$ cat src/rtl/alu_seq_if.sv
// Handshake/operand bundle for alu_seq: producer/consumer side uses master,
// the ALU itself uses slave.
interface alu_seq_if #(
    parameter int WIDTH = 8
);
    logic             in_valid;
    logic             in_ready;
    logic [WIDTH-1:0] a;
    logic [WIDTH-1:0] b;
    logic [2:0]       op;
    logic             out_valid;
    logic             out_ready;
    logic [WIDTH-1:0] result;
    logic             zero;
    logic             carry;
    logic             overflow;
    logic             negative;

    modport master (
        output in_valid, a, b, op, out_ready,
        input  in_ready, out_valid, result, zero, carry, overflow, negative
    );

    modport slave (
        input  in_valid, a, b, op, out_ready,
        output in_ready, out_valid, result, zero, carry, overflow, negative
    );
endinterface

$ cat src/rtl/alu_seq.sv
// Registered ALU with valid/ready handshake and a WIDTH-cycle shift-add multiplier.
// Define ALU_SAT_EN to make ADD/SUB saturate on signed overflow instead of wrapping.
module alu_seq #(
    parameter int WIDTH = 8,
    parameter int CNT_W = $clog2(WIDTH) + 1
) (
    input  logic       clk,
    input  logic       rst_n,
    alu_seq_if.slave   bus
);
    localparam logic [2:0] OP_ADD = 3'b000;
    localparam logic [2:0] OP_SUB = 3'b001;
    localparam logic [2:0] OP_AND = 3'b010;
    localparam logic [2:0] OP_OR  = 3'b011;
    localparam logic [2:0] OP_SLT = 3'b100;
    localparam logic [2:0] OP_XOR = 3'b101;
    localparam logic [2:0] OP_SLL = 3'b110;
    localparam logic [2:0] OP_MUL = 3'b111;
    localparam logic [WIDTH:0] SHIFT_LIM = (WIDTH + 1)'(WIDTH);

    typedef enum logic [1:0] {IDLE, BUSY, DONE} state_t;

    state_t             r_state;
    logic               r_inReady;
    logic               r_outValid;
    logic [WIDTH-1:0]   r_result;
    logic               r_zero;
    logic               r_carry;
    logic               r_overflow;
    logic               r_negative;
    logic [2*WIDTH-1:0] r_mcand;
    logic [WIDTH-1:0]   r_mplier;
    logic [2*WIDTH-1:0] r_acc;
    logic [CNT_W-1:0]   r_cnt;

    logic [WIDTH:0]     w_sum;
    logic [WIDTH:0]     w_diff;
    logic [WIDTH-1:0]   w_result;
    logic               w_carry;
    logic               w_overflow;
    logic [2*WIDTH-1:0] w_accNext;

    always_comb begin
        w_sum      = {1'b0, bus.a} + {1'b0, bus.b};
        w_diff     = {1'b0, bus.a} - {1'b0, bus.b};
        w_result   = '0;
        w_carry    = 1'b0;
        w_overflow = 1'b0;
        case (bus.op)
            OP_ADD: begin
                w_result   = w_sum[WIDTH-1:0];
                w_carry    = w_sum[WIDTH];
                w_overflow = (bus.a[WIDTH-1] == bus.b[WIDTH-1]) && (w_sum[WIDTH-1] != bus.a[WIDTH-1]);
            end
            OP_SUB: begin
                // The borrow out of the extended subtraction is exactly a < b unsigned.
                w_result   = w_diff[WIDTH-1:0];
                w_carry    = w_diff[WIDTH];
                w_overflow = (bus.a[WIDTH-1] != bus.b[WIDTH-1]) && (w_diff[WIDTH-1] != bus.a[WIDTH-1]);
            end
            OP_AND:  w_result = bus.a & bus.b;
            OP_OR:   w_result = bus.a | bus.b;
            OP_SLT:  w_result = {{(WIDTH-1){1'b0}}, ($signed(bus.a) < $signed(bus.b))};
            OP_XOR:  w_result = bus.a ^ bus.b;
            OP_SLL:  w_result = ({1'b0, bus.b} >= SHIFT_LIM) ? '0 : (bus.a << bus.b);
            default: w_result = '0;
        endcase
`ifdef ALU_SAT_EN
        // Overflow only happens when the true result's sign is a's sign, so a's MSB picks the rail.
        if (w_overflow) begin
            w_result = {bus.a[WIDTH-1], {(WIDTH-1){~bus.a[WIDTH-1]}}};
        end
`endif
    end

    assign w_accNext = r_mplier[0] ? (r_acc + r_mcand) : r_acc;

    always_ff @(posedge clk or negedge rst_n) begin
        if (!rst_n) begin
            r_state    <= IDLE;
            r_inReady  <= 1'b1;
            r_outValid <= 1'b0;
            r_result   <= '0;
            r_zero     <= 1'b0;
            r_carry    <= 1'b0;
            r_overflow <= 1'b0;
            r_negative <= 1'b0;
            r_mcand    <= '0;
            r_mplier   <= '0;
            r_acc      <= '0;
            r_cnt      <= '0;
        end else begin
            case (r_state)
                IDLE: begin
                    if (bus.in_valid) begin
                        r_inReady <= 1'b0;
                        if (bus.op == OP_MUL) begin
                            r_mcand  <= {{WIDTH{1'b0}}, bus.a};
                            r_mplier <= bus.b;
                            r_acc    <= '0;
                            r_cnt    <= CNT_W'(WIDTH);
                            r_state  <= BUSY;
                        end else begin
                            r_result   <= w_result;
                            r_zero     <= (w_result == '0);
                            r_negative <= w_result[WIDTH-1];
                            r_carry    <= w_carry;
                            r_overflow <= w_overflow;
                            r_outValid <= 1'b1;
                            r_state    <= DONE;
                        end
                    end
                end
                BUSY: begin
                    r_acc    <= w_accNext;
                    r_mcand  <= r_mcand << 1;
                    r_mplier <= r_mplier >> 1;
                    r_cnt    <= r_cnt - 1'b1;
                    // Final iteration: publish the product straight from the adder output.
                    if (r_cnt == CNT_W'(1)) begin
                        r_result   <= w_accNext[WIDTH-1:0];
                        r_zero     <= (w_accNext[WIDTH-1:0] == '0);
                        r_negative <= w_accNext[WIDTH-1];
                        r_carry    <= |w_accNext[2*WIDTH-1:WIDTH];
                        r_overflow <= 1'b0;
                        r_outValid <= 1'b1;
                        r_state    <= DONE;
                    end
                end
                DONE: begin
                    if (bus.out_ready) begin
                        r_outValid <= 1'b0;
                        r_inReady  <= 1'b1;
                        r_state    <= IDLE;
                    end
                end
                default: begin
                    r_state    <= IDLE;
                    r_inReady  <= 1'b1;
                    r_outValid <= 1'b0;
                end
            endcase
        end
    end

    assign bus.in_ready  = r_inReady;
    assign bus.out_valid = r_outValid;
    assign bus.result    = r_result;
    assign bus.zero      = r_zero;
    assign bus.carry     = r_carry;
    assign bus.overflow  = r_overflow;
    assign bus.negative  = r_negative;
endmodule

$ cat src/flat_wrapper.sv
// flat-port wrapper written by rule: the top's interface ports become plain ports
module alu_seq_flat 
#(
    parameter int WIDTH = 8,
    parameter int CNT_W = $clog2(WIDTH) + 1
)
  (clk, rst_n, bus_in_valid, bus_a, bus_b, bus_op, bus_out_ready, bus_in_ready, bus_out_valid, bus_result, bus_zero, bus_carry, bus_overflow, bus_negative);
  alu_seq_if #(.WIDTH(WIDTH)) bus_i ();
  input  logic clk;
  input  logic rst_n;
  input wire logic [$bits(bus_i.in_valid)-1:0] bus_in_valid;
  input wire logic [$bits(bus_i.a)-1:0] bus_a;
  input wire logic [$bits(bus_i.b)-1:0] bus_b;
  input wire logic [$bits(bus_i.op)-1:0] bus_op;
  input wire logic [$bits(bus_i.out_ready)-1:0] bus_out_ready;
  output wire logic [$bits(bus_i.in_ready)-1:0] bus_in_ready;
  output wire logic [$bits(bus_i.out_valid)-1:0] bus_out_valid;
  output wire logic [$bits(bus_i.result)-1:0] bus_result;
  output wire logic [$bits(bus_i.zero)-1:0] bus_zero;
  output wire logic [$bits(bus_i.carry)-1:0] bus_carry;
  output wire logic [$bits(bus_i.overflow)-1:0] bus_overflow;
  output wire logic [$bits(bus_i.negative)-1:0] bus_negative;
  assign bus_i.in_valid = bus_in_valid;
  assign bus_i.a = bus_a;
  assign bus_i.b = bus_b;
  assign bus_i.op = bus_op;
  assign bus_i.out_ready = bus_out_ready;
  assign bus_in_ready = bus_i.in_ready;
  assign bus_out_valid = bus_i.out_valid;
  assign bus_result = bus_i.result;
  assign bus_zero = bus_i.zero;
  assign bus_carry = bus_i.carry;
  assign bus_overflow = bus_i.overflow;
  assign bus_negative = bus_i.negative;
  alu_seq #(.WIDTH(WIDTH), .CNT_W(CNT_W)) u_core (.clk(clk), .rst_n(rst_n), .bus(bus_i));
endmodule
$ cat config.mk
export PLATFORM = asap7
export DESIGN_NAME = alu_seq_flat
export DESIGN_NICKNAME = d
export VERILOG_FILES = /design/src/rtl/alu_seq_if.sv /design/src/rtl/alu_seq.sv /design/src/flat_wrapper.sv
export SDC_FILE = /design/constraint.sdc
export NUM_CORES = 1
export LEC_CHECK = 0
export ABC_AREA = 1
export BUFFER_PORTS_ARGS = -buffer_cell BUFx2_ASAP7_75t_R
export CORE_UTILIZATION = 39
export CORNER = TC
export CTS_BUF_LIST = BUFx2_ASAP7_75t_R BUFx4_ASAP7_75t_R BUFx8_ASAP7_75t_R
export DETAILED_ROUTE_END_ITERATION = 12
export GPL_TIMING_DRIVEN = 0
export SYNTH_ARGS = -nofsm -noshare
export SYNTH_HDL_FRONTEND = slang
export SYNTH_SLANG_ARGS = --single-unit
$ cat constraint.sdc
# times in ps, capacitances in fF
create_clock -name clk -period 530 [get_ports clk]
set_input_delay 159 -clock clk [delete_from_list [all_inputs] [get_ports clk]]
set_output_delay 159 -clock clk [all_outputs]
set_load 0.5 [all_outputs]
$ cat asap7_excerpts/config.mk
# From asap7/config.mk (excerpt)
# A value set with ?= is a default, which the design's own settings replace.
export DONT_USE_CELLS          = *x1p*_ASAP7* *xp*_ASAP7*
export DONT_USE_CELLS          += SDF* ICG*
export MIN_ROUTING_LAYER       ?= M2
export MIN_CLK_ROUTING_LAYER   ?= M4
export MAX_ROUTING_LAYER       ?= M7
$ cat asap7_excerpts/tech.lef
# From asap7/lef/asap7_tech_1x_201209.lef (excerpt)
LAYER M1
  TYPE ROUTING ;
  DIRECTION VERTICAL ;
  PITCH 0.036 ;
  WIDTH 0.018 ;
END M1
LAYER M2
  TYPE ROUTING ;
  DIRECTION HORIZONTAL ;
  WIDTH 0.018 ;
  PITCH 0.045 0.036 ;
END M2
LAYER M3
  TYPE ROUTING ;
  DIRECTION VERTICAL ;
  PITCH 0.036 ;
  WIDTH 0.018 ;
END M3
LAYER M4
  TYPE ROUTING ;
  DIRECTION HORIZONTAL ;
  PITCH 0.048 ;
  WIDTH 0.024 ;
END M4
LAYER M5
  TYPE ROUTING ;
  DIRECTION VERTICAL ;
  PITCH 0.048 ;
  WIDTH 0.024 ;
END M5
LAYER M6
  TYPE ROUTING ;
  DIRECTION HORIZONTAL ;
  PITCH 0.064 ;
  WIDTH 0.032 ;
END M6
LAYER M7
  TYPE ROUTING ;
  DIRECTION VERTICAL ;
  PITCH 0.064 ;
  WIDTH 0.032 ;
  TYPE ROUTING ;
  DIRECTION VERTICAL ;
END M7
# From asap7/lef/asap7sc7p5t_28_R_1x_220121a.lef (excerpt)
SITE asap7sc7p5t
  CLASS CORE ;
  SIZE 0.054 BY 0.270 ;
END asap7sc7p5t
$ cat asap7_excerpts/setRC.tcl
# From asap7/setRC.tcl (excerpt)
# Resistance in kohm and capacitance in fF, per um of wire. Final timing uses extracted values instead.
set_layer_rc -layer M2 -resistance 4.62311E-02 -capacitance 1.84542E-01
set_layer_rc -layer M3 -resistance 3.63251E-02 -capacitance 1.53955E-01
set_layer_rc -layer M4 -resistance 2.03083E-02 -capacitance 1.89434E-01
set_layer_rc -layer M5 -resistance 1.93005E-02 -capacitance 1.71593E-01
set_layer_rc -layer M6 -resistance 1.18619E-02 -capacitance 1.76146E-01
set_layer_rc -layer M7 -resistance 1.25311E-02 -capacitance 1.47030E-01
set_wire_rc -signal -resistance 3.23151E-02 -capacitance 1.73323E-01
set_wire_rc -clock -resistance 5.13971E-02 -capacitance 1.44549E-01
$ cat asap7_excerpts/cells.lib
/* Parts of the Liberty data used for synthesis and timing (excerpt, values as in the source). It
   holds, for a selection of cell families, the type with the most total area after synthesis of the
   first run. It also covers part of the worst setup path after layout of the first run. Some of
   that path's arcs have their delay table, with only the index points near the path's slews and
   loads. Of an arc's conditions, only those that set its delay on the path are kept. All files have
   the units and conditions of the first. Everything else is left out. */
/* asap7/lib/NLDM/asap7sc7p5t_AO_RVT_TT_nldm_211120.lib.gz */
library (asap7sc7p5t_AO_RVT_TT_nldm_211120) {
  delay_model : table_lookup;
  capacitive_load_unit (1,ff);
  leakage_power_unit : "1pW";
  time_unit : "1ps";
  voltage_unit : "1V";
  nom_temperature : 25;
  nom_voltage : 0.7;
  operating_conditions (PVT_0P7V_25C) {
    process : 1;
    temperature : 25;
    voltage : 0.7;
  }
  lu_table_template (delay_template_7x7_x1) {
    variable_1 : input_net_transition;
    variable_2 : total_output_net_capacitance;
  }
  cell (AO21x1_ASAP7_75t_R) {
    area : 0.08748;
    leakage_power () {
      value : 121.333;
    }
    pin (Y) {
      direction : output;
      function : "(A1 * A2) + (B)";
    }
    pin (A1) {
      direction : input;
      capacitance : 0.556025;
    }
    pin (A2) {
      direction : input;
      capacitance : 0.57002;
    }
    pin (B) {
      direction : input;
      capacitance : 0.570737;
    }
  }
  cell (AOI22x1_ASAP7_75t_R) {
    area : 0.1458;
    pin (Y) {
      direction : output;
      function : "(!A1 * !B1) + (!A1 * !B2) + (!A2 * !B1) + (!A2 * !B2)";
      timing () {
        related_pin : "B1";
        timing_sense : negative_unate;
        timing_type : combinational;
        when : "(!A1 * A2 * B2)";
        cell_rise (delay_template_7x7_x1) {
          index_1 ("20, 40, 80");
          index_2 ("0.72, 1.44, 2.88");
          values ( \
            "16.6124, 19.5234, 25.144", \
            "20.7776, 24.1448, 30.409", \
            "26.5023, 30.847, 38.2892" \
          );
        }
      }
    }
    pin (A1) {
      direction : input;
      capacitance : 1.07125;
    }
    pin (A2) {
      direction : input;
      capacitance : 1.20547;
    }
    pin (B1) {
      direction : input;
      capacitance : 0.977455;
    }
    pin (B2) {
      direction : input;
      capacitance : 1.12135;
    }
  }
}
/* asap7/lib/NLDM/asap7sc7p5t_INVBUF_RVT_TT_nldm_220122.lib.gz */
library (asap7sc7p5t_INVBUF_RVT_TT_nldm_211120) {
  lu_table_template (delay_template_7x7_x1) {
    variable_1 : input_net_transition;
    variable_2 : total_output_net_capacitance;
  }
  cell (CKINVDCx16_ASAP7_75t_R) {
    area : 0.4374;
    pin (Y) {
      direction : output;
      function : "!A";
      timing () {
        related_pin : "A";
        timing_sense : negative_unate;
        timing_type : combinational;
        cell_rise (delay_template_7x7_x1) {
          index_1 ("10, 20, 40");
          index_2 ("11.52, 23.04, 46.08");
          values ( \
            "9.4143, 12.607, 18.8782", \
            "12.2674, 16.1764, 22.5697", \
            "16.196, 21.5016, 29.5852" \
          );
        }
      }
    }
    pin (A) {
      direction : input;
      capacitance : 9.54042;
    }
  }
}
/* asap7/lib/NLDM/asap7sc7p5t_OA_RVT_TT_nldm_211120.lib.gz */
library (asap7sc7p5t_OA_RVT_TT_nldm_211120) {
  lu_table_template (delay_template_7x7_x1) {
    variable_1 : input_net_transition;
    variable_2 : total_output_net_capacitance;
  }
  cell (OAI21x1_ASAP7_75t_R) {
    area : 0.11664;
    leakage_power () {
      value : 140.085;
    }
    pin (Y) {
      direction : output;
      function : "(!A1 * !A2) + (!B)";
      timing () {
        related_pin : "A2";
        timing_sense : negative_unate;
        timing_type : combinational;
        cell_fall (delay_template_7x7_x1) {
          index_1 ("5, 10, 20, 40");
          index_2 ("0.72, 1.44, 2.88");
          values ( \
            "7.93771, 10.0274, 14.1564", \
            "9.15038, 11.2579, 15.4091", \
            "11.1191, 13.4981, 17.8524", \
            "14.0621, 16.9359, 21.9755" \
          );
        }
      }
    }
    pin (A1) {
      direction : input;
      capacitance : 1.1124;
    }
    pin (A2) {
      direction : input;
      capacitance : 0.952497;
    }
    pin (B) {
      direction : input;
      capacitance : 1.25069;
    }
  }
}
/* asap7/lib/NLDM/asap7sc7p5t_SEQ_RVT_TT_nldm_220123.lib */
library (asap7sc7p5t_SEQ_RVT_TT_nldm_220123) {
  cell (DFFASRHQNx1_ASAP7_75t_R) {
    area : 0.37908;
    leakage_power () {
      value : 288.555;
    }
    pin (QN) {
      direction : output;
      function : "IQN";
    }
    pin (CLK) {
      direction : input;
      capacitance : 0.462899;
    }
    pin (D) {
      direction : input;
      capacitance : 0.561679;
    }
    pin (RESETN) {
      direction : input;
      capacitance : 0.73979;
    }
    pin (SETN) {
      direction : input;
      capacitance : 1.07945;
    }
    ff (IQN,IQNN) {
      clear : "!SETN";
      clocked_on : "CLK";
      next_state : "!D";
      preset : "!RESETN";
    }
  }
}
/* asap7/lib/NLDM/asap7sc7p5t_SIMPLE_RVT_TT_nldm_211120.lib.gz */
library (asap7sc7p5t_SIMPLE_RVT_TT_nldm_211120) {
  lu_table_template (delay_template_7x7_x1) {
    variable_1 : input_net_transition;
    variable_2 : total_output_net_capacitance;
  }
  cell (AND4x1_ASAP7_75t_R) {
    area : 0.10206;
    pin (Y) {
      direction : output;
      function : "(A * B * C * D)";
      timing () {
        related_pin : "C";
        timing_sense : positive_unate;
        timing_type : combinational;
        cell_rise (delay_template_7x7_x1) {
          index_1 ("10, 20, 40");
          index_2 ("0.72, 1.44");
          values ( \
            "30.149, 34.2981", \
            "31.9729, 36.1195", \
            "35.315, 39.5005" \
          );
        }
      }
    }
    pin (A) {
      direction : input;
      capacitance : 0.59462;
    }
    pin (B) {
      direction : input;
      capacitance : 0.552521;
    }
    pin (C) {
      direction : input;
      capacitance : 0.549304;
    }
    pin (D) {
      direction : input;
      capacitance : 0.567779;
    }
  }
  cell (FAx1_ASAP7_75t_R) {
    area : 0.20412;
    pin (CON) {
      direction : output;
      function : "(!A * !B) + (!A * !CI) + (!B * !CI)";
    }
    pin (SN) {
      direction : output;
      function : "(A * B * !CI) + (A * !B * CI) + (!A * B * CI) + (!A * !B * !CI)";
      timing () {
        related_pin : "A";
        timing_sense : positive_unate;
        timing_type : combinational;
        when : "(B * !CI)";
        cell_fall (delay_template_7x7_x1) {
          index_1 ("5, 10, 20");
          index_2 ("0.72, 1.44");
          values ( \
            "37.6963, 51.3093", \
            "39.3548, 52.9734", \
            "42.1307, 55.8425" \
          );
        }
      }
    }
    pin (A) {
      direction : input;
      capacitance : 1.82696;
    }
    pin (B) {
      direction : input;
      capacitance : 1.99671;
    }
    pin (CI) {
      direction : input;
      capacitance : 1.49446;
    }
  }
  cell (NAND2x1_ASAP7_75t_R) {
    area : 0.08748;
    leakage_power () {
      value : 91.2355;
    }
    pin (Y) {
      direction : output;
      function : "(!A) + (!B)";
    }
    pin (A) {
      direction : input;
      capacitance : 0.990183;
    }
    pin (B) {
      direction : input;
      capacitance : 0.990331;
    }
  }
  cell (NAND3x1_ASAP7_75t_R) {
    area : 0.16038;
    pin (Y) {
      direction : output;
      function : "(!A) + (!B) + (!C)";
      timing () {
        related_pin : "C";
        timing_sense : negative_unate;
        timing_type : combinational;
        cell_fall (delay_template_7x7_x1) {
          index_1 ("10, 20");
          index_2 ("0.72, 1.44");
          values ( \
            "10.2093, 12.2665", \
            "11.9263, 14.1592" \
          );
        }
      }
    }
    pin (A) {
      direction : input;
      capacitance : 1.29358;
    }
    pin (B) {
      direction : input;
      capacitance : 1.26033;
    }
    pin (C) {
      direction : input;
      capacitance : 1.208;
    }
  }
  cell (NOR2x1_ASAP7_75t_R) {
    area : 0.08748;
    leakage_power () {
      value : 82.0628;
    }
    pin (Y) {
      direction : output;
      function : "(!A * !B)";
    }
    pin (A) {
      direction : input;
      capacitance : 1.00136;
    }
    pin (B) {
      direction : input;
      capacitance : 1.01718;
    }
  }
  cell (NOR2x2_ASAP7_75t_R) {
    area : 0.1458;
    pin (Y) {
      direction : output;
      function : "(!A * !B)";
      timing () {
        related_pin : "A";
        timing_sense : negative_unate;
        timing_type : combinational;
        cell_fall (delay_template_7x7_x1) {
          index_1 ("5, 10");
          index_2 ("1.44, 2.88");
          values ( \
            "8.76278, 11.2455", \
            "10.4477, 12.9059" \
          );
        }
      }
    }
    pin (A) {
      direction : input;
      capacitance : 1.93079;
    }
    pin (B) {
      direction : input;
      capacitance : 2.05083;
    }
  }
}
; The excerpt's cells in the synthesized netlist of the first run
[synth_cell_usage]
columns = cell_type, n, total_area_um2
row1 = DFFASRHQNx1, 59, 22.366
row2 = NOR2x1, 106, 9.273
row3 = OAI21x1, 57, 6.648
row4 = NAND2x1, 74, 6.474
row5 = AO21x1, 69, 6.036
row6 = NAND3x1, 11, 1.764
row7 = FAx1, 5, 1.021
row8 = NOR2x2, 7, 1.021
row9 = AOI22x1, 6, 0.875
row10 = AND4x1, 2, 0.204
row11 = types not in the excerpt (30), 348, 31.770
row12 = total, 744, 87.451

; Worst setup path after layout of the first run, arc by arc
; With extracted wires. A load is pins plus wire; the timer also models wire resistance, so a delay can differ from the table's value at that load.
[layout_launch]
path_kind = input port to flip-flop
port_arrival_ps = 159.0
[layout_arcs]
columns = cell_type, arc, edge_in_out, wire_delay_in_ps, in_slew_ps, load_fF, arc_delay_ps
row1 = BUFx12f, A to Y, fall to fall, 0.1, 0.5, 10.72, 16.3
row2 = CKINVDCx16, A to Y, fall to rise, 0.7, 12.5, 6.54, 8.5
row3 = NOR2x2, A to Y, rise to fall, 0.6, 8.3, 2.02, 10.8
row4 = FAx1, B to CON, fall to rise, 0.1, 13.6, 1.76, 31.5
row5 = INVx1, A to Y, rise to fall, 0.2, 50.1, 1.89, 21.6
row6 = FAx1, A to CON, fall to rise, 0.0, 24.8, 1.69, 32.9
row7 = AND3x1, B to Y, rise to rise, 0.1, 50.9, 1.05, 33.6
row8 = OAI21x1, A2 to Y, rise to fall, 0.1, 16.3, 2.82, 16.7
row9 = NOR2x1, B to Y, fall to rise, 0.2, 28.3, 1.09, 15.7
row10 = OAI21x1, A2 to Y, rise to fall, 0.1, 18.8, 2.38, 15.9
row11 = AND2x4, B to Y, fall to fall, 0.4, 21.7, 2.56, 23.7
row12 = FAx1, A to SN, fall to fall, 0.1, 9.3, 1.24, 48.7
row13 = AOI22x1, B1 to Y, fall to rise, 0.2, 41.6, 0.88, 21.8
row14 = AND4x1, C to Y, rise to rise, 0.1, 25.0, 1.34, 36.4
row15 = OAI21x1, B to Y, rise to fall, 0.1, 20.1, 2.52, 18.2
row16 = NOR2x1, B to Y, fall to rise, 0.4, 23.7, 1.29, 15.8
row17 = NAND3x1, C to Y, rise to fall, 0.1, 19.1, 1.38, 13.8
row18 = AOI21x1, A2 to Y, fall to rise, 0.2, 20.9, 0.65, 14.0
[layout_path_end]
t_arrival_ps = 558.8
t_required_ps = 572.8
setup_slack_ps = 14.0

==> summary.md, run 1 <==
| Metric | Value |
|---|---|
| Global placement routability congestion | 0.584 |
| Final critical delay including setup and external delays | around 520 ps |
| Slack of the worst reg-to-reg path | 163 ps |
| Leakage power | 0.0695 uW |
| TritonCTS clock tree | built |
| Crit-path slowest cell | FAx1_ASAP7_75t_R |
| Site Rows | 55 |
| Post-synthesis register bit count | 59 |
| Post-detailed-placement cell area | 96.1 um^2 |
| Final Slew Violations | 0 |
| ANT nets after route | 0 |
| Hold path startpoint | u_core.bus.result[5] |
| Synthesis Warnings | 1 |
| Power density of the placed cells | about 9300 nW/um^2 |
| Clock insertion delay at the later pin of the skew report | 63 ps |
| R2r startpoint | u_core.r_state[1] |
| Number of DRC violations after detailed-routing iteration 0 | ~170 |
| Number of buffers inserted by port buffering | 33 |
| Path depth of the worst reg2reg path | 9 |
| Run status | completed |
| Clk slew on worst S/H paths | between 20 and 25 ps |
| Transition time of the tightest slew-check pin | about 280 ps |
| Post-synthesis compound-gate area fraction | between 20 and 30% |
| Proportion of layout cells with a drive suffix above 1 | about 22% |
| Data arrival time at the worst-slack endpoint | approximately 560 ps |
| Total count of hold-check failures in the final report | 0 |
| Depth of the worst hold-timing path | 1 |
| Capture instance of the worst register-to-register path | u_core.bus.carry |
| Asr flop ratio synth | 100% |
| Xor and xnor area share after synthesis | under 10% |
| Filler Cells Inserted | 1259 |
| Number of remaining DRC errors | 0 |
| Placeable Area | 221 um^2 |
| Yosys top cell area share | 25.6% |
| Via Count | about 6400 |
| Final Cycle Share | 97.4% |
| Number of diodes added for antenna fixing | 0 |
| Count of boundary I/O pins | 37 |
| Worst hold slack | 55.8 ps |
| Most common library cells after synthesis | INVx1_ASAP7_75t_R (110), NOR2x1_ASAP7_75t_R (106), NAND2x1_ASAP7_75t_R (74) |
| Endpoint required time on the critical path | between 500 and 600 ps |
| Worst stage delay on the critical path | ~50 ps |
| Routed wire length | slightly below 2000 um |
| Num Clock Sinks | 59 |
| Total of hold buffers inserted after clock tree synthesis | 0 |
| Root buf cell | BUFx4_ASAP7_75t_R |
| Cell taking the most area after synthesis | DFFASRHQNx1_ASAP7_75t_R |
| Final design instance area without fill | around 100 um^2 |
| Synthesized area per cell | 0.118 um^2 |
| Post-Syn Instances | 744 |
| Total iterations of the first detailed-routing run | 4 |
| Adder-Cell Fraction of Synth Area | approximately 1.5% |
| Leftover overflow at the end of global routing | 0 |
| Pin count of the biggest net entering global routing | 60 |
| Distinct cells, synth | 40 |
| Setup TNS Final | 0 ps |
| Cell area after synthesis | approximately 87 um^2 |
| Die extent in x | roughly 17 um |
| Path class of the lowest-slack min-delay path | reg2reg |
| H-tree Lvls | 3 |
| Area delta synth->final | 12.5% |
| IR Drop Worst-Case VDD | roughly 2400 uV |
| HPWL after DPL | about 1600 um |
| Register area share after synthesis | roughly a quarter |
| Synth top area cells | DFFASRHQNx1_ASAP7_75t_R (26%), NOR2x1_ASAP7_75t_R (11%), OAI21x1_ASAP7_75t_R (7.6%) |
| Overall die height | about 17 um |
| Highest clock rate | a little under 2000 MHz |
| Simple-Gate Fraction of Synth Area | 30.6% |
| WS Path Type | in2reg |
| Count of endpoints failing setup in the final report | 0 |
| Worst clock skew | approximately 5 ps |
| Setup crit end kind | register |
| Critical path peak fanout | 7 |
| WHS Endpoint | u_core.bus.result[5] |
| Number of clock buffers inserted by TritonCTS | 9 |
| Flip-flop cell with the highest count after synthesis | DFFASRHQNx1_ASAP7_75t_R |
| Total area of sequential cells | 22.4 um^2 |
| Clock Path Buffers | 2 |
| Critical path cell sequence | BUFx12f -> CKINVDCx16 -> NOR2x2 -> FAx1 -> INVx1 -> FAx1 -> AND3x1 -> OAI21x1 -> NOR2x1 -> OAI21x1 -> AND2x4 -> FAx1 -> AOI22x1 -> AND4x1 -> OAI21x1 -> NOR2x1 -> NAND3x1 -> AOI21x1 |
| Routed length per placed instance | 2.00 um |
| Global-route total usage across every layer | about 8.4% |
| Effective utilization at floorplan | 39.5% |
| Top-count cell post-synth | INVx1_ASAP7_75t_R |
| Worst Setup Start Kind | input port |
| Setup repair after global routing missed its margin | no |
| Main combinational cell family by area after synthesis | simple AND/OR/NAND/NOR gates |
| Max cap viols | 0 |
| Global-route wire length before repair | 3060 um |
| Vias in the first global route | 6008 |
| Relative max-transition margin | about an eighth |
| Total die area | 288 um^2 |
| Via-per-instance ratio | roughly 6.7 |
| Nets | 879 |
| Multi-input logic area | 57.1 um^2 |
==> worst max path at each step <==
stage | from | to | slack [ps] | depth (start not counted)
after floorplan | bus_b[0] | u_core.bus.zero | -9 | 17
after global placement | bus_b[0] | u_core.bus.zero | -97 | 18
after detailed placement | bus_b[0] | u_core.bus.zero | -96 | 18
after CTS | bus_a[1] | u_core.bus.zero | 2 | 17
after global routing | bus_b[0] | u_core.bus.zero | 4 | 18
final | bus_b[0] | u_core.bus.zero | 14 | 18
==> kinds of logic (layout without fill, tap and decap cells) <==
kind of cell    Yosys count  in the layout
fa+ha+maj                 7              7
xor+xnor                 31             31
other cells               1             59
simple gates            280            280
buf+inv                 150            203
compound gates          216            216
flops                    59             59
==> power breakdown <==
group,switching (uW),total [uW],internal (uW)
clock network,50.9,97.0,46.1
logic,328,565,238
registers,61.0,254,193
==> registers in the layout, indices dropped and copies added (netlist names) <==
register              flops
u_core.bus.zero           1
u_core.r_state            2
u_core.bus.carry          1
u_core.bus.overflow       1
u_core.r_mcand           16
u_core.r_mplier           8
u_core.bus.result         8
u_core.bus.in_ready       1
u_core.r_acc             16
u_core.r_cnt              4
u_core.bus.out_valid      1
==> through the flow <==
step           std cells  util [%]  power, uW  setup slack [ps]
2_1_floorplan        802         -        740             -8.61
3_3_place_gp         945      43.4        820             -96.6
3_5_place_dp         945      43.4        821             -96.1
4_1_cts              961      44.2        918              2.38
5_1_grt              965      44.4        957              3.83
6_report             965      44.4        917              14.0
==> layout by cell type (no fill, tap or decap), types with 5 or more instances in the layout <==
cell	count
INVx1_ASAP7_75t_R	108
NOR2x1_ASAP7_75t_R	105
NAND2x1_ASAP7_75t_R	74
AO21x1_ASAP7_75t_R	69
DFFASRHQNx1_ASAP7_75t_R	59
TIEHIx1_ASAP7_75t_R	59
OAI21x1_ASAP7_75t_R	57
BUFx2_ASAP7_75t_R	46
AOI21x1_ASAP7_75t_R	41
AND2x2_ASAP7_75t_R	31
AND3x1_ASAP7_75t_R	23
XOR2x2_ASAP7_75t_R	23
BUFx3_ASAP7_75t_R	13
AO32x1_ASAP7_75t_R	12
INVx2_ASAP7_75t_R	11
NAND3x1_ASAP7_75t_R	11
NAND2x2_ASAP7_75t_R	9
OAI22x1_ASAP7_75t_R	9
BUFx4_ASAP7_75t_R	9
NOR2x2_ASAP7_75t_R	8
OA21x2_ASAP7_75t_R	8
XNOR2x2_ASAP7_75t_R	6
OR3x1_ASAP7_75t_R	6
AOI22x1_ASAP7_75t_R	6
NOR3x1_ASAP7_75t_R	6
BUFx6f_ASAP7_75t_R	5
FAx1_ASAP7_75t_R	5
==> timing repair <==
item,in CTS,in global routing
pin swaps,3,9
resized for setup,3,4
setup buffers,1,4
endpoints found under the setup margin,2,2
==> metal layers <==
metal,up-vias,global-route usage [%],wire [um]
M7,-,0,0
M6,0,0,0
M5,0,1.74,37
M1,2552,-,-
M4,38,1.39,128
M2,3595,20.8,810
M3,259,16.9,952
==> cell type report <==
| cell class | instances | share of cell area (%) |
|---|---|---|
| Buffer | 28 | 2.58 |
| Clock buffer | 11 | 1.29 |
| Tie cell | 59 | 2.62 |
| Sequential cell | 59 | 22.7 |
| Tap cell | 110 | 3.26 |
| Clock inverter | 4 | 0.311 |
| Multi-Input combinational cell | 534 | 58.0 |
| Inverter | 122 | 6.09 |
| Timing Repair Buffer | 38 | 3.11 |
==> critical path: cells and delay by family <==
family | cells | cell delay (ps)
AOI/OAI and AO/OA | 5 | 86
adders and majority gates | 3 | 113
buffers and inverters | 3 | 46
and+or+nand+nor | 7 | 150
Note: power is estimated with default switching activity, not from simulation.
==> run 2, diff against run 1 <==
--- a/config.mk
+++ b/config.mk
@@ -5,7 +5,7 @@
 export SDC_FILE = /design/constraint.sdc
 export NUM_CORES = 1
 export LEC_CHECK = 0
-export ABC_AREA = 1
+export ABC_AREA = 0
 export BUFFER_PORTS_ARGS = -buffer_cell BUFx2_ASAP7_75t_R
 export CORE_UTILIZATION = 39
 export CORNER = TC
==> run 2 against run 1 <==
The flow now finishes with violations (setup timing). Global-route usage rose by 0.29 points. Maximum frequency is 4.6% lower. Critical path type unchanged. Routed wire length up 3.7%. Cell count is 8.7% lower. Sequential share of layout area rose by 0.83 points. Critical endpoint is now u_core.bus.result[7].
==> summary.md, run 2 <==
| Metric | Value |
|---|---|
| Nets | around 800 |
| Flip-flop cell with the highest count after synthesis | DFFASRHQNx1_ASAP7_75t_R |
| TritonCTS clock tree | built |
| Die extent in x | 16.7 um |
| Final core utilization | about 44% |
| Number of diodes added for antenna fixing | 0 |
| Highest clock rate | 1850 MHz |
| Via Count | between 6000 and 7000 |
| Setup TNS Final | -11.3 ps |
| Number of DRC violations after detailed-routing iteration 0 | between 150 and 200 |
| Vias in the first global route | roughly 6100 |
| Leakage power | approximately 0.074 uW |
| Cell area after synthesis | 83.9 um^2 |
| Worst clock skew | between 4 and 5 ps |
| Critical path peak fanout | 2 |
| Total die area | around 280 um^2 |
| Worst Setup Start Kind | input port |
| Setup repair after global routing missed its margin | yes |
| Total iterations of the first detailed-routing run | 4 |
| Count of boundary I/O pins | 37 |
| Capture instance of the worst register-to-register path | u_core.bus.carry |
| Synthesized area per cell | between 0.1 and 0.15 um^2 |
| Endpoint required time on the critical path | 573 ps |
| Data arrival time at the worst-slack endpoint | roughly 580 ps |
| Site Rows | 54 |
| Synthesis Warnings | 1 |
| Max cap viols | 0 |
| Routed wire length | between 1500 and 2000 um |
| Relative max-transition margin | approximately 15% |
| Clk slew on worst S/H paths | 20 ps |
| Worst hold slack | approximately 57 ps |
| Path depth of the worst reg2reg path | 10 |
| Top-count cell post-synth | INVx1_ASAP7_75t_R |
| Placeable Area | between 200 and 250 um^2 |
| Area delta synth->final | 13.1% |
| Cell taking the most area after synthesis | DFFASRHQNx1_ASAP7_75t_R |
| IR Drop Worst-Case VDD | between 3000 and 4000 uV |
| Run status | finished, violations left |
| Origin of the worst setup path | bus_a[0] |
| Number of clock buffers inserted by TritonCTS | 9 |
| Root buf cell | BUFx4_ASAP7_75t_R |
| Violations in the final reports | setup timing |
| Path class of the lowest-slack min-delay path | reg2reg |
| Number of remaining DRC errors | 0 |
| Total of hold buffers inserted after clock tree synthesis | 0 |
| Final Slew Violations | 0 |
| HPWL after DPL | 1550 um |
| Overall die height | between 15 and 20 um |
| H-tree Lvls | 3 |
| Setup crit end kind | register |
| Leftover overflow at the end of global routing | 0 |
| Register area share after synthesis | 26.7% |
| Clock insertion delay at the later pin of the skew report | between 60 and 70 ps |
| Final Cycle Share | 102% |
| Final critical delay including setup and external delays | about 540 ps |
| ANT nets after route | 0 |
| R2r startpoint | u_core.r_mcand[1] |
| Routed length per placed instance | approximately 2.3 um |
| Proportion of layout cells with a drive suffix above 1 | about two fifths |
| Effective utilization at floorplan | 39.3% |
| Final setup margin | -11.0 ps |
| Slack of the worst reg-to-reg path | between 70 and 80 ps |
| Leading registers by flop count | u_core.r_acc x16, u_core.r_mcand x16 |
| WS Path Type | in2reg |
| Post-synthesis register bit count | a little under 60 |
| Total count of hold-check failures in the final report | 0 |
| Distinct cells, synth | 49 |
| Setup WS pre-CTS | -141 ps |
| Number of buffers inserted by port buffering | 28 |
| Post-Syn Instances | around 660 |
| Via-per-instance ratio | 7.53 |
| Power density of the placed cells | around 8700 nW/um^2 |
| Global-route wire length before repair | roughly 3100 um |
| Global-route total usage across every layer | slightly below 9% |
| Most common cell after layout, fill and taps aside | INVx1_ASAP7_75t_R |
| Synth top area cells | DFFASRHQNx1_ASAP7_75t_R (27%), XNOR2x2_ASAP7_75t_R (5.0%), OA211x2_ASAP7_75t_R (4.4%) |
| Clock Path Buffers | 2 |
| Pin count of the biggest net entering global routing | 60 |
| Global placement routability congestion | between 0.5 and 0.6 |
| Yosys top cell area share | 26.7% |
| Endpoint of the most critical setup path | u_core.bus.result[7] |
| Transition time of the tightest slew-check pin | ~270 ps |
| Most used cells in the layout excluding fill and tap cells | INVx1_ASAP7_75t_R (71), BUFx2_ASAP7_75t_R (67), DFFASRHQNx1_ASAP7_75t_R (59), TIEHIx1_ASAP7_75t_R (59), AO21x1_ASAP7_75t_R (39) |
| Asr flop ratio synth | 100% |
| Total power after layout | 826 uW |
| Most common library cells after synthesis | INVx1_ASAP7_75t_R (75), DFFASRHQNx1_ASAP7_75t_R (59), BUFx2_ASAP7_75t_R (42) |
| Count of endpoints failing setup in the final report | 2 |
| Num Clock Sinks | a little under 60 |
==> run 2: cell count changes after synthesis, moves of 26 or more <==
cell,delta
INVx1_ASAP7_75t_R,-35
NAND2x1_ASAP7_75t_R,-39
OA21x2_ASAP7_75t_R,+26
BUFx2_ASAP7_75t_R,+26
AO21x1_ASAP7_75t_R,-30
OA211x2_ASAP7_75t_R,+30
OAI21x1_ASAP7_75t_R,-38
NOR2x1_ASAP7_75t_R,-89
==> run 2: worst max-delay path: stages <==
cell and delay, ps:
BUFx12f_ASAP7_75t_R 14, INVx5_ASAP7_75t_R 6, AND2x4_ASAP7_75t_R 18, FAx1_ASAP7_75t_R 21, INVx1_ASAP7_75t_R 19, FAx1_ASAP7_75t_R 27
MAJx2_ASAP7_75t_R 35, MAJx2_ASAP7_75t_R 28, MAJx2_ASAP7_75t_R 26, MAJx2_ASAP7_75t_R 29, INVx2_ASAP7_75t_R 10, FAx1_ASAP7_75t_R 39
AO21x1_ASAP7_75t_R 22, AO21x1_ASAP7_75t_R 19, AO32x1_ASAP7_75t_R 26, NOR2x1_ASAP7_75t_R 16, OA21x2_ASAP7_75t_R 21, OA211x2_ASAP7_75t_R 32
AOI21x1_ASAP7_75t_R 13
==> run 2: timing repair <==
action                                  4_1_cts  5_1_grt
gates resized for setup                      13        1
pin swaps                                     4        3
endpoints found under the setup margin        2        2
setup buffers                                 7        4
==> run 2: layout make-up <==
type | count | area, um^2
buffer | 54 | 4.71
clock buffer | 14 | 1.69
clock inverter | 1 | 0.0729
fill | 1105 | 118
inverter | 76 | 3.48
multi-input combinational | 471 | 53.6
sequential | 59 | 22.4
tap | 108 | 3.15
tie | 59 | 2.58
timing repair buffer | 39 | 3.27
==> run 2: logic make-up after synthesis <==
family | after synthesis | share of synthesized area [%]
other | 1 | 0.0521
adder cells (fa/ha/maj) | 22 | 3.88
XOR/XNOR | 49 | 9.45
buffers and inverters | 131 | 9.49
AND/OR/NAND/NOR | 194 | 21.4
flip-flops | 59 | 26.7
AO/OA/AOI/OAI | 206 | 29.1
==> run 2: worst min-delay path by stage <==
stage	cells past startpoint	slack [ps]	from	end
floorplan	1	55	u_core.bus.result[1]	u_core.bus.result[1]
global placement	1	57	u_core.r_mplier[3]	u_core.r_mplier[3]
detailed placement	1	57	u_core.bus.result[1]	u_core.bus.result[1]
CTS	1	57	u_core.bus.overflow	u_core.bus.overflow
global route	1	58	u_core.r_mplier[3]	u_core.r_mplier[3]
finish	1	57	u_core.bus.overflow	u_core.bus.overflow
==> run 2: through the flow <==
stage	area, um^2	cells
final	94.9	881
after global routing	94.9	881
after CTS	94.5	877
after detailed placement	92.1	856
after global placement	92.1	856
after floorplan	86.9	720
==> run 2: report_power, final <==
part | internal [uW] | switching, uW | total, uW
clock network | 58.0 | 48.5 | 107
logic | 252 | 232 | 484
registers | 190 | 45.7 | 236
==> run 2: per-layer routing <==
metal | share of wire (%) | up-vias | wire length [um] | global-route usage, %
M2 | 39 | 3755 | 784 | 19.9
M3 | 52 | 363 | 1040 | 18.4
M4 | 6.8 | 44 | 135 | 1.68
M6 | 0 | 0 | 0 | 0
M7 | 0 | - | 0 | 0
M5 | 2.2 | 0 | 43 | 1.95
M1 | - | 2474 | - | -
==> run 3, diff against run 2 <==
--- a/config.mk
+++ b/config.mk
@@ -6,11 +6,11 @@
 export NUM_CORES = 1
 export LEC_CHECK = 0
 export ABC_AREA = 0
-export BUFFER_PORTS_ARGS = -buffer_cell BUFx2_ASAP7_75t_R
 export CORE_UTILIZATION = 39
 export CORNER = TC
 export CTS_BUF_LIST = BUFx2_ASAP7_75t_R BUFx4_ASAP7_75t_R BUFx8_ASAP7_75t_R
 export DETAILED_ROUTE_END_ITERATION = 12
+export DONT_BUFFER_PORTS = 1
 export GPL_TIMING_DRIVEN = 0
 export SYNTH_ARGS = -nofsm -noshare
 export SYNTH_HDL_FRONTEND = slang
==> constraint.sdc (replaced) <==
# times in ps, capacitances in fF
create_clock -name clk -period 470 [get_ports clk]
set_input_delay 141 -clock clk [delete_from_list [all_inputs] [get_ports clk]]
set_output_delay 141 -clock clk [all_outputs]
set_load 0.5 [all_outputs]
==> run 3 against run 2 <==
The flow still finishes with violations (setup timing). Highest routed layer unchanged. Routed wire length shrank 0.20%. Critical path depth shrank 1. Clock power shrank 4%. Cell count shrank 3.5%. Worst hold slack lost 5.5 ps. Register-to-register slack lost 64 ps. Via count shrank 0.30%. Largest power group unchanged.
==> summary.md, run 3 (synthesized netlist as in run 2, its figures left out) <==
| Metric | Value |
|---|---|
| Run status | finished, violations left |
| Violations in the final reports | setup timing |
| Internal portion of total power | between 500 and 600 uW |
| Setup TNS Final | -80.4 ps |
| Total die area | 278 um^2 |
| Total count of hold-check failures in the final report | 0 |
| Final Slew Violations | 0 |
| Leftover overflow at the end of global routing | 0 |
| Vias in the first global route | between 5000 and 6000 |
| Total power after layout | between 800 and 900 uW |
| Total iterations of the first detailed-routing run | 4 |
| Root buf cell | BUFx4_ASAP7_75t_R |
| IR Drop Worst-Case VDD | between 3000 and 4000 uV |
| Global-route total usage across every layer | between 8 and 9% |
| Die extent in x | approximately 17 um |
| Via-per-instance ratio | about 8 |
| Most used cells in the layout excluding fill and tap cells | INVx1_ASAP7_75t_R (71), DFFASRHQNx1_ASAP7_75t_R (59), TIEHIx1_ASAP7_75t_R (59), BUFx2_ASAP7_75t_R (40), AO21x1_ASAP7_75t_R (39) |
| Count of boundary I/O pins | 37 |
| Switching power of the nets | approximately 360 uW |
| Path class of the lowest-slack min-delay path | in2async |
| Leading registers by flop count | u_core.r_acc x16, u_core.r_mcand x16 |
| Logic gate share of total power | around 59% |
| Number of clock buffers inserted by TritonCTS | 9 |
| Total of hold buffers inserted after clock tree synthesis | 0 |
| Power density of the placed cells | 9680 nW/um^2 |
| Count of endpoints failing setup in the final report | 2 |
| Highest clock rate | approximately 1900 MHz |
| HPWL after DPL | 1550 um |
| Clock Path Buffers | 2 |
| TritonCTS clock tree | built |
| Routed wire length | between 1500 and 2000 um |
| Placeable Area | 213 um^2 |
| Share of total power in the clock network | a little under an eighth |
| Via Count | ~6600 |
| Effective utilization at floorplan | between 30 and 40% |
| Num Clock Sinks | between 50 and 60 |
| Relative max-transition margin | roughly two thirds |
| Number of remaining DRC errors | 0 |
| Setup WS pre-CTS | -166 ps |
| Proportion of layout cells with a drive suffix above 1 | 38.9% |
| Overall die height | 16.7 um |
| Final Cycle Share | 109% |
| Data arrival time at the worst-slack endpoint | roughly 560 ps |
| Nets | between 700 and 800 |
| Leakage power | between 0.07 and 0.08 uW |
| H-tree Lvls | 3 |
| Global placement routability congestion | slightly below 0.6 |
| Area delta synth->final | 9.70% |
| Site Rows | 54 |
| Max cap viols | 0 |
| Routed length per placed instance | about 2.3 um |
| Sequential cell fraction of total power | 29.9% |
| Total area of sequential cells | roughly 22 um^2 |
| Worst hold slack | between 50 and 60 ps |
| Clk slew on worst S/H paths | about 22 ps |
| Number of DRC violations after detailed-routing iteration 0 | 136 |
| Setup repair after global routing missed its margin | yes |
| Final setup margin | -42.9 ps |
| Most common cell after layout, fill and taps aside | INVx1_ASAP7_75t_R |
| Number of buffers inserted by port buffering | 0 |
| Filler Cells Inserted | around 1100 |
| Clock insertion delay at the later pin of the skew report | around 64 ps |
| Final critical delay including setup and external delays | roughly 500 ps |
| Switching part of the total | about two fifths |
| Setup crit end kind | register |
| Global-route wire length before repair | around 3100 um |
| Endpoint required time on the critical path | just over 500 ps |
| WS Path Type | in2reg |
| Pin count of the biggest net entering global routing | 60 |
| Worst clock skew | ~4.5 ps |
| Multi-input logic area | around 54 um^2 |
| Transition time of the tightest slew-check pin | between 100 and 150 ps |
| Critical path peak fanout | 2 |
| Worst Setup Start Kind | input port |
| ANT nets after route | 0 |
| Number of diodes added for antenna fixing | 0 |
## run 3: power groups by stage
stage | Clock [uW] | Combinational, uW | Sequential, uW
global placement | 0 | 513 | 268
detailed placement | 0 | 518 | 270
global route | 109 | 545 | 271
finish | 103 | 522 | 266
CTS | 105 | 521 | 266
floorplan | 0 | 467 | 262
## run 3: timing repair
item | in CTS | in global routing
gates resized for setup | 5 | 0
setup endpoints to repair | 3 | 3
pin swaps | 5 | 3
endpoints found under the hold margin | 0 | 0
setup buffers | 5 | 3
cloned | 0 | 0
## run 3: path summary, 6_finish.rpt
check | slack [ps] | endpoint | from | depth (start not counted)
setup / recovery | -43 | u_core.bus.result[7] | bus_b[0] | 18
hold / removal | 51 | u_core.r_acc[13] | rst_n | 0
setup reg to reg | 8 | u_core.bus.carry | u_core.r_mcand[1] | 10
hold reg to reg | 56 | u_core.bus.overflow | u_core.bus.overflow | 1
max in group asynchronous | 374 | u_core.bus.in_ready | rst_n | 0
min in group clk | 56 | u_core.bus.overflow | u_core.bus.overflow | 1
## run 3: worst max-delay path, stage by stage
cell and delay, ps:
BUFx12f_ASAP7_75t_R 12, AND2x4_ASAP7_75t_R 18, FAx1_ASAP7_75t_R 19, INVx1_ASAP7_75t_R 20, FAx1_ASAP7_75t_R 28, MAJx2_ASAP7_75t_R 35, MAJx2_ASAP7_75t_R 27, MAJx2_ASAP7_75t_R 27
MAJx2_ASAP7_75t_R 31, INVx2_ASAP7_75t_R 10, FAx1_ASAP7_75t_R 38, AO21x1_ASAP7_75t_R 23, AO21x1_ASAP7_75t_R 19, AO32x1_ASAP7_75t_R 26, NOR2x1_ASAP7_75t_R 16, OA21x2_ASAP7_75t_R 21
OA211x2_ASAP7_75t_R 32, AOI21x1_ASAP7_75t_R 13
## run 3: per-stage QoR
step	instance area, um^2	utilization (%)	instances
final	92.0	43.1	850
after global routing	92.0	43.1	850
after CTS	91.8	43.0	847
after detailed placement	90.0	42.2	828
after global placement	90.0	42.2	828
after floorplan	86.9	-	720
## run 3: layout make-up
type | count | share of cell area (%)
Buffer | 54 | 5.12
Sequential cell | 59 | 24.3
Multi-Input combinational cell | 471 | 58.3
Tap cell | 108 | 3.42
Inverter | 76 | 3.74
Timing Repair Buffer | 8 | 0.760
Clock buffer | 10 | 1.19
Tie cell | 59 | 2.80
Clock inverter | 5 | 0.380
## run 3: metal layers
metal	GRT usage [%]	vias to the layer above	wire length, um
M7	0	-	0
M6	0	0	0
M5	2.18	0	49
M4	1.63	40	138
M3	18.2	356	1030
M2	19.6	3810	772
M1	-	2410	-
